==> src/rtl/timebase_pkg.sv <==
// Shared constants and state encoding for the stopwatch timebase controller.
package timebase_pkg;

  localparam int unsigned TICK_DIV_DEF  = 50_000_000;
  localparam int unsigned DB_CYCLES_DEF = 1_000_000;
  localparam int unsigned P_W           = 27;

  typedef enum logic [1:0] {
    ST_IDLE  = 2'b00,
    ST_RUN   = 2'b01,
    ST_PAUSE = 2'b10
  } state_t;

endpackage

==> src/rtl/key_debounce.sv <==
// Pushbutton conditioning: 2-FF synchronizer, stability debounce and press detect.
// A key held through reset is ignored until it has been seen released.
module key_debounce
  import timebase_pkg::*;
#(
  parameter int unsigned DB_CYCLES = DB_CYCLES_DEF
) (
  input  logic clk,
  input  logic rst,
  input  logic key_n,
  output logic level,
  output logic press
);

  localparam int unsigned CNT_W = (DB_CYCLES > 1) ? $clog2(DB_CYCLES) : 1;

  logic [1:0]       sync_q;
  logic [1:0]       warm_q;
  logic             level_q;
  logic             level_dly;
  logic             armed;
  logic [CNT_W-1:0] cnt;
  logic             synced;

  assign synced = sync_q[1];

  always_ff @(posedge clk or negedge rst) begin
    if (!rst) begin
      sync_q    <= 2'b11;
      warm_q    <= 2'b00;
      level_q   <= 1'b1;
      level_dly <= 1'b1;
      armed     <= 1'b0;
      cnt       <= '0;
    end else begin
      sync_q    <= {sync_q[0], key_n};
      warm_q    <= {warm_q[0], 1'b1};
      level_dly <= level_q;
      // Arm only once the synchronizer carries a real post-reset sample of a released key.
      if (warm_q[1] && synced && level_q) armed <= 1'b1;
      if (synced == level_q) begin
        cnt <= '0;
      end else if (cnt == CNT_W'(DB_CYCLES - 1)) begin
        level_q <= synced;
        cnt     <= '0;
      end else begin
        cnt <= cnt + CNT_W'(1);
      end
    end
  end

  assign level = level_q;
  assign press = ~level_q & level_dly & armed;

endmodule

==> src/rtl/timebase_ctrl.sv <==
// Start/stop/clear control and 1 Hz count-enable generation for a stopwatch.
module timebase_ctrl
  import timebase_pkg::*;
#(
  parameter int unsigned TICK_DIV  = TICK_DIV_DEF,
  parameter int unsigned DB_CYCLES = DB_CYCLES_DEF
) (
  input  logic       clk,
  input  logic       rst,
  input  logic       key_start_n,
  input  logic       key_clear_n,
  output logic       tick,
  output logic       clear,
  output logic       running,
  output logic [1:0] state
);

  state_t         state_q;
  logic           running_q;
  logic [P_W-1:0] p;
  logic           start_press;
  logic           clear_press;
  logic           unused_start_level;
  logic           unused_clear_level;

  key_debounce #(.DB_CYCLES(DB_CYCLES)) u_start (
    .clk   (clk),
    .rst   (rst),
    .key_n (key_start_n),
    .level (unused_start_level),
    .press (start_press)
  );

  key_debounce #(.DB_CYCLES(DB_CYCLES)) u_clear (
    .clk   (clk),
    .rst   (rst),
    .key_n (key_clear_n),
    .level (unused_clear_level),
    .press (clear_press)
  );

  assign tick = (state_q == ST_RUN) && (p == P_W'(TICK_DIV - 1));

  // Clear overrides start; the prescaler holds outside RUN so a pause keeps the partial second.
  always_ff @(posedge clk or negedge rst) begin
    if (!rst) begin
      state_q   <= ST_IDLE;
      running_q <= 1'b0;
      p         <= '0;
    end else begin
      if (state_q == ST_RUN) p <= tick ? '0 : p + P_W'(1);
      if (clear_press) begin
        state_q   <= ST_IDLE;
        running_q <= 1'b0;
        p         <= '0;
      end else if (start_press) begin
        case (state_q)
          ST_IDLE, ST_PAUSE: begin
            state_q   <= ST_RUN;
            running_q <= 1'b1;
          end
          ST_RUN: begin
            state_q   <= ST_PAUSE;
            running_q <= 1'b0;
          end
          default: begin
            state_q   <= ST_IDLE;
            running_q <= 1'b0;
          end
        endcase
      end
    end
  end

  assign clear   = clear_press;
  assign running = running_q;
  assign state   = state_q;

endmodule

==> config.mk <==
export PLATFORM = ihp-sg13g2
export DESIGN_NAME = timebase_ctrl
export DESIGN_NICKNAME = d
export VERILOG_FILES = /design/src/rtl/timebase_pkg.sv /design/src/rtl/key_debounce.sv /design/src/rtl/timebase_ctrl.sv
export SDC_FILE = /design/constraint.sdc
export NUM_CORES = 1
export LEC_CHECK = 0
export BUFFER_PORTS_ARGS = -buffer_cell sg13g2_buf_2
export CORE_MARGIN = 30
export CORE_UTILIZATION = 55
export CTS_BUF_LIST = sg13g2_buf_8 sg13g2_buf_16
export DETAILED_ROUTE_END_ITERATION = 8
export HOLD_SLACK_MARGIN = 0.06
export PLACE_DENSITY = 0.8
export SLEW_MARGIN = 40
export SYNTH_ARGS = -nofsm -noshare
export SYNTH_HDL_FRONTEND = slang
export SYNTH_HIERARCHICAL = 1
export SYNTH_SLANG_ARGS = --single-unit
==> constraint.sdc <==
create_clock -name clk -period 2.15 [get_ports clk]
set_clock_uncertainty 0.1 [all_clocks]
set_input_delay 0.215 -clock clk [delete_from_list [all_inputs] [get_ports clk]]
set_output_delay 0.215 -clock clk [all_outputs]
set_load 0.005 [all_outputs]
==> impl_results.md, run 1 <==
* Wire length per cell after detailed routing at 21.7 microns
* Top cell type's share of synthesized area at between 50% and 60%
* DP Cell Count at around 420
* Metal3 track demand over resource in global routing at under 10%
* Number of rows in the core area at 30
* Via/cell ratio at 6.27
* Fill cell instance count of the final layout at 590
* 1st-pass router iterations at 4
* Clock root buffer: sg13g2_buf_8
* Die boundary height at ~180 microns
* Hold/Removal Path Class: flop to flop
* Maximum number of pins on one net before global-route repair at 17
* Final number of max-transition violations at 0
* Number of standard cells after synthesis at roughly 410
* Total number of clock tree sinks at 83
* Metal2 track utilization from global routing at around an eighth
* Synth Flop Type: sg13g2_dfrbpq_1
* Buffers on Ports at 8
* Num CTS Buffers at 17
* Effective utilization at floorplan at 56.2%
* Finished Core Util at 64.0%
* Horiz. Die Dim at around 180 microns
* Run status: finished with violations
* Placement Cell Area at around 0.0074 sq mm
* Hold Path Sink: u_start/warm_q[1]$_DFF_PN0_
* Post-cts sizing count at 0
* Clock network fraction of design power at between 40 and 50%
* CTS tree: built
* Total setup buffers inserted after CTS at 0
* Cell area after layout at around 0.0083 sq mm
* Syn nets at 411
* Largest fanout on the critical path at 7
* Layout overhead on the synthesized area at 13.8%
* Worst hold margin at about 90 ps
* Avg Inst Size Synth at approximately 18 sq um
* Arrival time at the worst endpoint at around 1600 ps
* Area used by multi-input combinational logic at ~0.0030 sq mm
* Share of final-layout standard cells stronger than drive strength 1 at about 7.4%
* Violations in the final reports: max-fanout violations
* Total number of H-tree levels at 4
* Leakage power at approximately 0.35 uW
* Hold_sp: u_start/warm_q[0]$_DFF_PN0_
* Total of max-cap violations at 0
* Leading cell types in the layout, fill and taps excluded: 83 x sg13g2_dfrbpq_1, 68 x sg13g2_nor2_1, 37 x sg13g2_xnor2_1
* Internal power component at approximately 3200 uW
* Number of stages on the worst hold path at 0
* Die area at about 0.031 sq mm
* Count of different cell masters after synthesis at 28
* Number of global-route vias before repair at about 2900
* Detailed placement HPWL at around 7100 microns
* Type of the setup path with the least slack: flop to output pin
* Num tapcells at 0
* Peak-usage layer in the global routing report: Metal2
* R2r startpoint: p[0]$_DFFE_PN0P_
* TNS Setup at 0 ps
* Tightest slew margin relative to the limit at a little over 80%
* Reg2Reg Capture Point: p[17]$_DFFE_PN0P_
* Mapped Area at roughly 0.0073 sq mm
* Clock latency at the later pin of the worst-skew pair at approximately 300 ps
* Area leader, netlist: sg13g2_dfrbpq_1
* Final number of hold-violating endpoints at 0
* Most common cell after layout, fill and taps aside: sg13g2_dfrbpq_1
* Global routing usage summed across all routing layers at about 4.6%
* Number of cells on the worst reg-to-reg path at 5
* Final RePlAce weighted congestion at 0.473
* Final antenna diode count at 0
* Max rail drop VDD at about 7.2 mV
* Antenna viol nets, final at 0
* Clock-pin slew reported for the worst setup and hold paths after clock tree synthesis at roughly 30 ps
* Metal4 global-route usage at less than 1%
* Proportion of power drawn by flip-flops and latches at a little under three fifths
* Top cells by area, synth: sg13g2_dfrbpq_1 56%, sg13g2_xnor2_1 7.3%, sg13g2_nor2_1 6.7%, sg13g2_nand4_1 3.3%, sg13g2_nor4_1 3.3%
* Total of flip-flops plus latches after synthesis at 83
* Switching Power at 539 uW
* Highest Clock Rate at about 520 MHz
* IO Count at 9
* Crit path required time at approximately 1800 ps
* Total wirelength of the detailed-routed design at just under 10000 microns
* RSZ-0062 raised after global routing: false
* Finished Layout Cells at between 400 and 500
* First element of the critical path: p[0]$_DFFE_PN0P_
* FF+latch area at slightly above 0.004 sq mm
* Startpoint kind of the worst setup timing path: flop
* Number of design rule violations left after detail routing at 0
* Placeable core region at around 0.013 sq mm
* Max-fanout violation count at 1
* Wire length of the first global-routing pass at 16900 microns
* Worst setup EP type: output pin
* Power density over cell area at roughly 450 mW/mm^2
* R2r setup slk at 420 ps
* Gate power share at 1.3%
* Number of synthesis warnings at 5
* Switching share of total power at about 14%
* Post-layout net count at 450
* Part of the Yosys area used for sequential elements at around 56%
* Maximum count of clock buffers along a single path at 2
* Number of DRC markers in iteration 0 at ~160
* Time the final worst path needs with I/O delays and setup at ~1900 ps
* Routed via count at between 2000 and 3000
* Initial antenna violation count at 0
* Grt ovf at 0
* Tcrit/Tclk final at between 80 and 90%
* Hold Buf Count CTS at 3
* Final setup violating endpoints at 0
* Measured slew at the worst slew-check pin at ~430 ps
==> worst max path at each step <==
stage	end	slack [ps]	cells past startpoint
floorplan	p[18]$_DFFE_PN0P_	840	5
finish	tick	230	5
global placement	p[17]$_DFFE_PN0P_	560	5
global route	tick	140	5
CTS	tick	270	5
detailed placement	p[17]$_DFFE_PN0P_	500	5
==> routing by layer <==
metal,vias up,routed length (microns)
Metal5,-,0
Metal4,0,286
Metal3,63,3930
Metal2,1259,5700
Metal1,1544,-
==> critical path, stage by stage (launching register included) <==
cell	delay [ps]
sg13g2_dfrbpq_1	230
sg13g2_nand3_1	200
sg13g2_nor4_1	250
sg13g2_nand4_1	450
sg13g2_inv_1	80
sg13g2_buf_2	100
==> final cells by class <==
cell class                      count  share of cell area, %
Clock buffer                       17                   9.01
Clock inverter                     13                  0.850
Inverter                           23                   1.50
Multi-Input combinational cell    283                   35.8
Sequential cell                    83                   48.9
Tie cell                            2                  0.174
Timing Repair Buffer               36                   3.79
==> kinds of logic (layout without fill, tap and decap cells) <==
logic type             count (synthesis)  count (layout)  synth area share [%]
AO/OA/AOI/OAI                         15              15                  1.91
XOR/XNOR                              53              53                  10.5
buffers and inverters                 39              89                  3.45
flip-flops                            83              83                  55.6
multiplexers                          10              10                  2.48
other                                  2               2                 0.199
AND/OR/NAND/NOR                      205             205                  25.8
==> Yosys cell counts, drive strengths merged, types with 8 or more instances <==
cell type  count
nand3         17
nor4          25
inv           23
a21oi          8
nor3          27
mux2          10
nand4         22
xor2          16
nor2          68
xnor2         37
dfrbpq        83
nand2         18
buf           16
==> per-stage QoR <==
stage	worst slack, ps	power, uW
5_1_grt	140	3870
6_report	226	3780
2_1_floorplan	843	2140
4_1_cts	273	3810
3_5_place_dp	497	2170
3_3_place_gp	558	2170
==> power groups by stage <==
stage	registers, uW	logic, uW	clock network, uW
after floorplan	2120	14.2	0
after global placement	2120	43.1	0
after detailed placement	2120	43.2	0
after CTS	2100	47.2	1650
after global routing	2100	53.0	1720
final	2100	47.6	1630
==> sequential cells by signal, summed over array words and instances, names as in the netlist, 2 cells and up <==
| name | flops |
|---|---|
| state | 2 |
| u_start/warm_q | 2 |
| u_clear/warm_q | 2 |
| u_start/sync_q | 2 |
| p | 27 |
| u_clear/cnt | 20 |
| u_clear/sync_q | 2 |
| u_start/cnt | 20 |
No activity file was read; power rests on OpenSTA's default activity.
==> run 2, diff against run 1 <==
Settings changed: CELL_PAD_IN_SITES_DETAIL_PLACEMENT set to 0, CELL_PAD_IN_SITES_GLOBAL_PLACEMENT set to 1, CORE_MARGIN 30 to 24, CORE_UTILIZATION 55 to 54, PLACE_DENSITY 0.8 to 0.92, SYNTH_HIERARCHICAL 1 to not set.
==> impl_results.md, run 2 <==
* Time the final worst path needs with I/O delays and setup at between 1500 and 2000 ps
* Routed via count at between 2000 and 3000
* Number of rows in the core area at 29
* Syn nets at between 300 and 400
* Horiz. Die Dim at ~160 microns
* Final setup violating endpoints at 0
* Avg Inst Size Synth at around 18 sq um
* Worst setup EP type: output pin
* Tightest slew margin relative to the limit at roughly 84%
* Most frequent cell after synthesis: sg13g2_dfrbpq_1
* Highest Clock Rate at roughly 580 MHz
* Xor/xnor cell area share of the yosys netlist at 13.2%
* Synth Flop Type: sg13g2_dfrbpq_1
* Most common cell after layout, fill and taps aside: sg13g2_dfrbpq_1
* Wire length of the first global-routing pass at roughly 16000 microns
* Detailed placement HPWL at between 6000 and 7000 microns
* Global routing usage summed across all routing layers at about 5.3%
* Count of cell instances traversed by the critical path at 5
* Number of global-route vias before repair at about 2800
* Number of cells on the worst reg-to-reg path at 7
* Sequence of cells on the critical path: nand4_1 > nor2_2 > buf_1 > and4_1 > buf_2
* Total number of H-tree levels at 4
* Most common library cells after synthesis: 81 x sg13g2_dfrbpq_1, 72 x sg13g2_nor2_1, 37 x sg13g2_xor2_1
* Number of DRC markers in iteration 0 at between 150 and 200
* Mapped Area at about 0.0069 sq mm
* Number of stages on the worst hold path at 0
* Total of flip-flops plus latches after synthesis at 81
* Part of the Yosys area used for sequential elements at a little under three fifths
* Finished Layout Cells at approximately 430
* Number of synthesis warnings at 1
* Post-route setup slack at ~410 ps
* Wire length per cell after detailed routing at approximately 22 microns
* Clock latency at the later pin of the worst-skew pair at about 300 ps
* Via/cell ratio at 6.36
* Reg2Reg Capture Point: p[20]$_DFFE_PN0P_
* Arrival time at the worst endpoint at 1420 ps
* Post-layout net count at 422
* Post-placement worst setup slack at about 560 ps
* Top cells by area, synth: sg13g2_dfrbpq_1 57%, sg13g2_xor2_1 7.8%, sg13g2_nor2_1 7.6%, sg13g2_xnor2_1 5.5%, sg13g2_nand4_1 4.3%
* Placement Cell Area at about 0.0071 sq mm
* Run status: finished with violations
* Max-fanout violation count at 1
* Largest registers ranked by flip-flop count: p: 27 flops, u_clear.cnt: 20 flops, u_start.cnt: 20 flops
* IO Count at 9
* Buffers on Ports at 8
* Maximum count of clock buffers along a single path at 2
* Portion of netlist area occupied by mux cells at less than 1%
* Simple logic cell fraction of the synthesized area at ~25%
* 1st-pass router iterations at 4
* Area leader, netlist: sg13g2_dfrbpq_1
* Die boundary height at approximately 160 microns
* RSZ-0062 raised after global routing: false
* Effective utilization at floorplan at between 50% and 60%
* Largest family of logic cells by synthesized area: simple AND/OR/NAND/NOR gates
* Top cell type's share of synthesized area at approximately 57%
* First element of the critical path: p[0]$_DFFE_PN0P_
* Measured slew at the worst slew-check pin at roughly 400 ps
* Complex-gate fraction of the synthesized area at under 10%
* Die area at around 0.026 sq mm
* Violations in the final reports: max-fanout violations
* Total wirelength of the detailed-routed design at around 9400 microns
* Clock root buffer: sg13g2_buf_8
* DP Cell Count at ~400
* Tcrit/Tclk final at 80.8%
* Initial antenna violation count at 0
* Finished Core Util at 64.3%
* Num CTS Buffers at 17
* Flip-flop count of the largest register after layout at 27
* Count of different cell masters after synthesis at 28
* Startpoint kind of the worst setup timing path: flop
* Number of design rule violations left after detail routing at 0
* Final number of max-transition violations at 0
* Max rail drop VDD at between 5 and 6 mV
* Total number of clock tree sinks at 81
* TNS Setup at 0 ps
* Critical path buffer and inverter count at 2
* Cell area after layout at roughly 0.0080 sq mm
* Total of max-cap violations at 0
* Largest Register: p
* Top delay family on crit path: simple AND/OR/NAND/NOR gates
* Leading cell types in the layout, fill and taps excluded: 81 x sg13g2_dfrbpq_1, 72 x sg13g2_nor2_1, 37 x sg13g2_xor2_1
* Leakage power at about 0.32 uW
* Hold/Removal Path Class: flop to flop
* Clock-pin slew reported for the worst setup and hold paths after clock tree synthesis at about 30 ps
* Share of final-layout standard cells stronger than drive strength 1 at under 10%
* Number of standard cells after synthesis at about 380
* Num tapcells at 0
* Placeable core region at 0.0124 sq mm
* R2r setup slk at 510 ps
* Largest fanout on the critical path at 7
* Hold Path Sink: u_start.sync_q[1]$_DFF_PN1_
* Grt ovf at 0
* Maximum number of pins on one net before global-route repair at 17
* Type of the setup path with the least slack: flop to output pin
* Worst stage delay on the critical path at between 300 and 400 ps
* Hold_sp: u_start.sync_q[0]$_DFF_PN1_
* Power density over cell area at 469 mW/mm^2
* Final RePlAce weighted congestion at around 0.47
* Crit path required time at between 1500 and 2000 ps
* Final number of hold-violating endpoints at 0
* Total setup buffers inserted after CTS at 0
* CTS tree: built
* Antenna viol nets, final at 0
* R2r startpoint: p[0]$_DFFE_PN0P_
* Final antenna diode count at 0
* Slowest cell on crit path: sg13g2_nand4_1
* Layout overhead on the synthesized area at 15.0%
run 2: cell count changes after synthesis, sizes merged, moves of 6 or more:
cell,before,now
buf,16,8
nand2,18,24
mux2,10,2
nor4,25,13
xnor2,37,26
nor3,27,9
xor2,16,37
nor2,68,74
run 2: layout make-up:
type                            instances  area, sq um
Fill cell                             591         4410
Inverter                               19          103
Tie cell                                1         7.26
Clock buffer                           17          749
Sequential cell                        81         3970
Clock inverter                         15         81.6
Multi-Input combinational cell        267         2780
Timing Repair Buffer                   31          269
run 2: routing by layer:
layer,global-route usage (%),wire length [microns],up-vias
Metal1,-,-,1430
Metal2,14.3,5310,1243
Metal3,7.61,3810,67
Metal4,0,329,0
Metal5,0,0,-
run 2: power breakdown:
group	switching, uW	internal (uW)
logic	30.5	15.1
clock network	496	1130
registers	7.30	2050
run 2: how the worst max path moves through the flow:
stage	endpoint	slack, ps
finish	tick	410
global route	tick	280
CTS	tick	420
detailed placement	u_start.cnt[18]$_DFF_PN0_	560
global placement	u_start.cnt[18]$_DFF_PN0_	620
floorplan	p[23]$_DFFE_PN0P_	880
run 2: logic make-up after synthesis:
logic type,after synthesis
AND/OR/NAND/NOR,193
flip-flops,81
XOR/XNOR,63
buffers and inverters,27
AO/OA/AOI/OAI,9
multiplexers,2
other,1
run 2: metrics by stage:
stage               total power, uW  hold WS (ps)
finish                         3730          92.5
global route                   3820          95.7
CTS                            3750          93.3
detailed placement             2110          85.3
global placement               2110          83.9
floorplan                      2080          83.6
run 2: what timing repair did:
item	4_1_cts	5_1_grt
setup endpoints to repair	0	0
hold endpoints to repair	4	0
hold buffers	3	0
resized for setup	0	0
==> run 3, diff against run 2 <==
Settings changed: ABC_AREA set to 1, CORE_UTILIZATION 54 to 49, PLACE_DENSITY 0.92 to 0.87.
Clock period 2.15 ns to 1.7 ns, I/O delays scaled along.
==> impl_results.md, run 3 <==
* Largest family of logic cells by synthesized area: simple AND/OR/NAND/NOR gates
* Wire length per cell after detailed routing at around 20 microns
* Number of standard cells after synthesis at 424
* Initial antenna violation count at 0
* Wire length of the first global-routing pass at 17200 microns
* Most frequent cell after synthesis: sg13g2_nor2_1
* Hold Path Sink: u_start.sync_q[1]$_DFF_PN1_
* Portion of netlist area occupied by mux cells at less than 1%
* Worst hold margin at 95.7 ps
* Detailed placement HPWL at about 7300 microns
* Grt ovf at 0
* DP Cell Count at between 400 and 500
* Total number of clock tree sinks at 81
* Largest fanout on the critical path at 4
* RSZ-0062 raised after global routing: true
* Max rail drop VDD at around 6.3 mV
* Num tapcells at 0
* Count of cell instances traversed by the critical path at 12
* Complex-gate fraction of the synthesized area at 2.69%
* Critical path buffer and inverter count at 2
* Placeable core region at approximately 0.013 sq mm
* Global routing usage summed across all routing layers at 5.51%
* R2r setup slk at 70 ps
* Count of different cell masters after synthesis at 25
* IO Count at 9
* Violations in the final reports: max-fanout violations
* Highest Clock Rate at a little over 600 MHz
* Max-fanout violation count at 1
* 1st-pass router iterations at 4
* Synth Flop Type: sg13g2_dfrbpq_1
* Number of rows in the core area at 30
* Number of design rule violations left after detail routing at 0
* Time the final worst path needs with I/O delays and setup at between 1500 and 2000 ps
* Maximum count of clock buffers along a single path at 2
* Number of global-route vias before repair at just under 3000
* Antenna viol nets, final at 0
* Clock root buffer: sg13g2_buf_8
* Final setup violating endpoints at 0
* Final RePlAce weighted congestion at roughly 0.44
* Syn nets at between 400 and 500
* Finished Layout Cells at between 500 and 600
* Arrival time at the worst endpoint at 1690 ps
* Number of cells on the worst reg-to-reg path at 12
* Largest registers ranked by flip-flop count: p: 27 flops, u_clear.cnt: 20 flops, u_start.cnt: 20 flops
* Leakage power at between 0.3 and 0.4 uW
* Top cell type's share of synthesized area at ~59%
* Mapped Area at a little under 0.007 sq mm
* Buffers on Ports at 8
* Share of final-layout standard cells stronger than drive strength 1 at between 10 and 15%
* Worst stage delay on the critical path at between 150 and 200 ps
* Total wirelength of the detailed-routed design at 10200 microns
* Flip-flop count of the largest register after layout at 27
* Number of synthesis warnings at 1
* Total of max-cap violations at 0
* Num CTS Buffers at 17
* Total of flip-flops plus latches after synthesis at roughly 80
* Hold/Removal Path Class: flop to flop
* Number of stages on the worst hold path at 0
* Die boundary height at approximately 170 microns
* R2r startpoint: u_start.cnt[1]$_DFF_PN0_
* Die area at about 0.027 sq mm
* Area leader, netlist: sg13g2_dfrbpq_1
* Clock-pin slew reported for the worst setup and hold paths after clock tree synthesis at roughly 30 ps
* Via/cell ratio at between 5 and 6
* Most common library cells after synthesis: 89 x sg13g2_nor2_1, 81 x sg13g2_dfrbpq_1, 76 x sg13g2_inv_1
* Crit path required time at between 1500 and 2000 ps
* Slowest cell on crit path: sg13g2_dfrbpq_2
* Top cells by area, synth: sg13g2_dfrbpq_1 59%, sg13g2_nor2_1 9.6%, sg13g2_nor3_1 8.2%, sg13g2_inv_1 6.1%, sg13g2_nand2_1 3.9%
* Maximum number of pins on one net before global-route repair at 17
* Layout overhead on the synthesized area at 20.3%
* Total number of H-tree levels at 4
* Hold_sp: u_start.sync_q[0]$_DFF_PN1_
* Horiz. Die Dim at ~170 microns
* Run status: finished with violations
* Worst setup EP type: flop
* Final number of max-transition violations at 0
* Xor/xnor cell area share of the yosys netlist at 0.861%
* Post-layout net count at around 500
* Measured slew at the worst slew-check pin at 260 ps
* Simple logic cell fraction of the synthesized area at a little under a third
* Avg Inst Size Synth at approximately 16 sq um
* Cell area after layout at 0.00811 sq mm
* Startpoint kind of the worst setup timing path: flop
* TNS Setup at 0 ps
* Tightest slew margin relative to the limit at 89.6%
* Routed via count at ~2900
* Power density over cell area at ~580 mW/mm^2
* CTS tree: built
* Largest Register: p
* Tcrit/Tclk final at 95.6%
* Sequence of cells on the critical path: nand2_2 > nor3_2 > nand4_1 > buf_2 > nor3_2 > nand4_1 > nor3_2 > nand4_1 > buf_2 > nor2_2 > nor2_1 > nor2_1
* Leading cell types in the layout, fill and taps excluded: 88 x sg13g2_inv_1, 88 x sg13g2_nor2_1, 77 x sg13g2_dfrbpq_1
* Placement Cell Area at just over 0.007 sq mm
* Number of DRC markers in iteration 0 at roughly 150
* Final antenna diode count at 0
* Type of the setup path with the least slack: flop to flop
* Final number of hold-violating endpoints at 0
* Reg2Reg Capture Point: u_start.cnt[19]$_DFF_PN0_
* Top delay family on crit path: simple AND/OR/NAND/NOR gates
* Effective utilization at floorplan at around half
* Part of the Yosys area used for sequential elements at 58.8%
* Clock latency at the later pin of the worst-skew pair at ~300 ps
## run 3: area by class of cell
class,instances,area [sq um]
fill,678,5170
sequential,81,3980
multi-input combinational,262,2380
clock buffer,17,749
timing repair buffer,60,495
inverter,76,419
clock inverter,15,81.6
tie,1,7.26
## run 3: how the worst max path moves through the flow
stage,start,to
2_1_floorplan,u_clear.cnt[0]$_DFF_PN0_,u_clear.cnt[19]$_DFF_PN0_
3_3_place_gp,p[0]$_DFFE_PN0P_,p[23]$_DFFE_PN0P_
3_5_place_dp,p[0]$_DFFE_PN0P_,p[23]$_DFFE_PN0P_
4_1_cts,p[0]$_DFFE_PN0P_,p[23]$_DFFE_PN0P_
5_1_grt,u_start.cnt[0]$_DFF_PN0_,u_start.cnt[19]$_DFF_PN0_
6_report,u_start.cnt[1]$_DFF_PN0_,u_start.cnt[19]$_DFF_PN0_
## run 3: where the power goes
group	total (uW)	internal, uW	switching, uW
clock	2060	1430	626
sequential	2590	2590	6.15
combinational	64.5	20.0	44.5
## run 3: what timing repair did
| action | CTS | global route |
|---|---|---|
| endpoints found under the setup margin | 0 | 16 |
| hold buffers | 3 | 0 |
| resized for setup | 0 | 20 |
| hold endpoints to repair | 5 | 0 |
| setup buffers | 0 | 12 |
## run 3: per-layer routing
layer | routed length (microns) | GRT usage [%] | vias to the layer above | share of wire (%)
Metal5 | 0 | 0 | - | 0
Metal4 | 279 | 0.151 | 0 | 2.7
Metal3 | 3910 | 7.62 | 48 | 38
Metal2 | 6010 | 15.2 | 1268 | 59
Metal1 | - | - | 1592 | -
## run 3: metrics by stage
stage                     power (uW)  utilization [%]  setup slack, ps
after floorplan                 2630                -              130
after global placement          2670             53.1              112
after detailed placement        2670             53.1             10.0
after CTS                       4750             59.8             17.4
after global routing            4840             61.1            -59.0
final                           4720             61.1             74.7
## run 3: worst reg2reg max path, stage delays in order, from the launching register on
cell,delay (ps)
sg13g2_dfrbpq_2,190
sg13g2_nand2_2,70
sg13g2_nor3_2,130
sg13g2_nand4_1,120
sg13g2_buf_2,110
sg13g2_nor3_2,80
sg13g2_nand4_1,150
sg13g2_nor3_2,160
sg13g2_nand4_1,130
sg13g2_buf_2,120
sg13g2_nor2_2,60
sg13g2_nor2_1,40
sg13g2_nor2_1,50
## run 3: kinds of logic (layout without fill, tap and decap cells)
logic type             count (synthesis)  after routing
multiplexers                           3              3
buffers and inverters                 80            168
other                                  1              1
XOR/XNOR                               4              4
flip-flops                            81             81
AND/OR/NAND/NOR                      236            236
AO/OA/AOI/OAI                         19             19
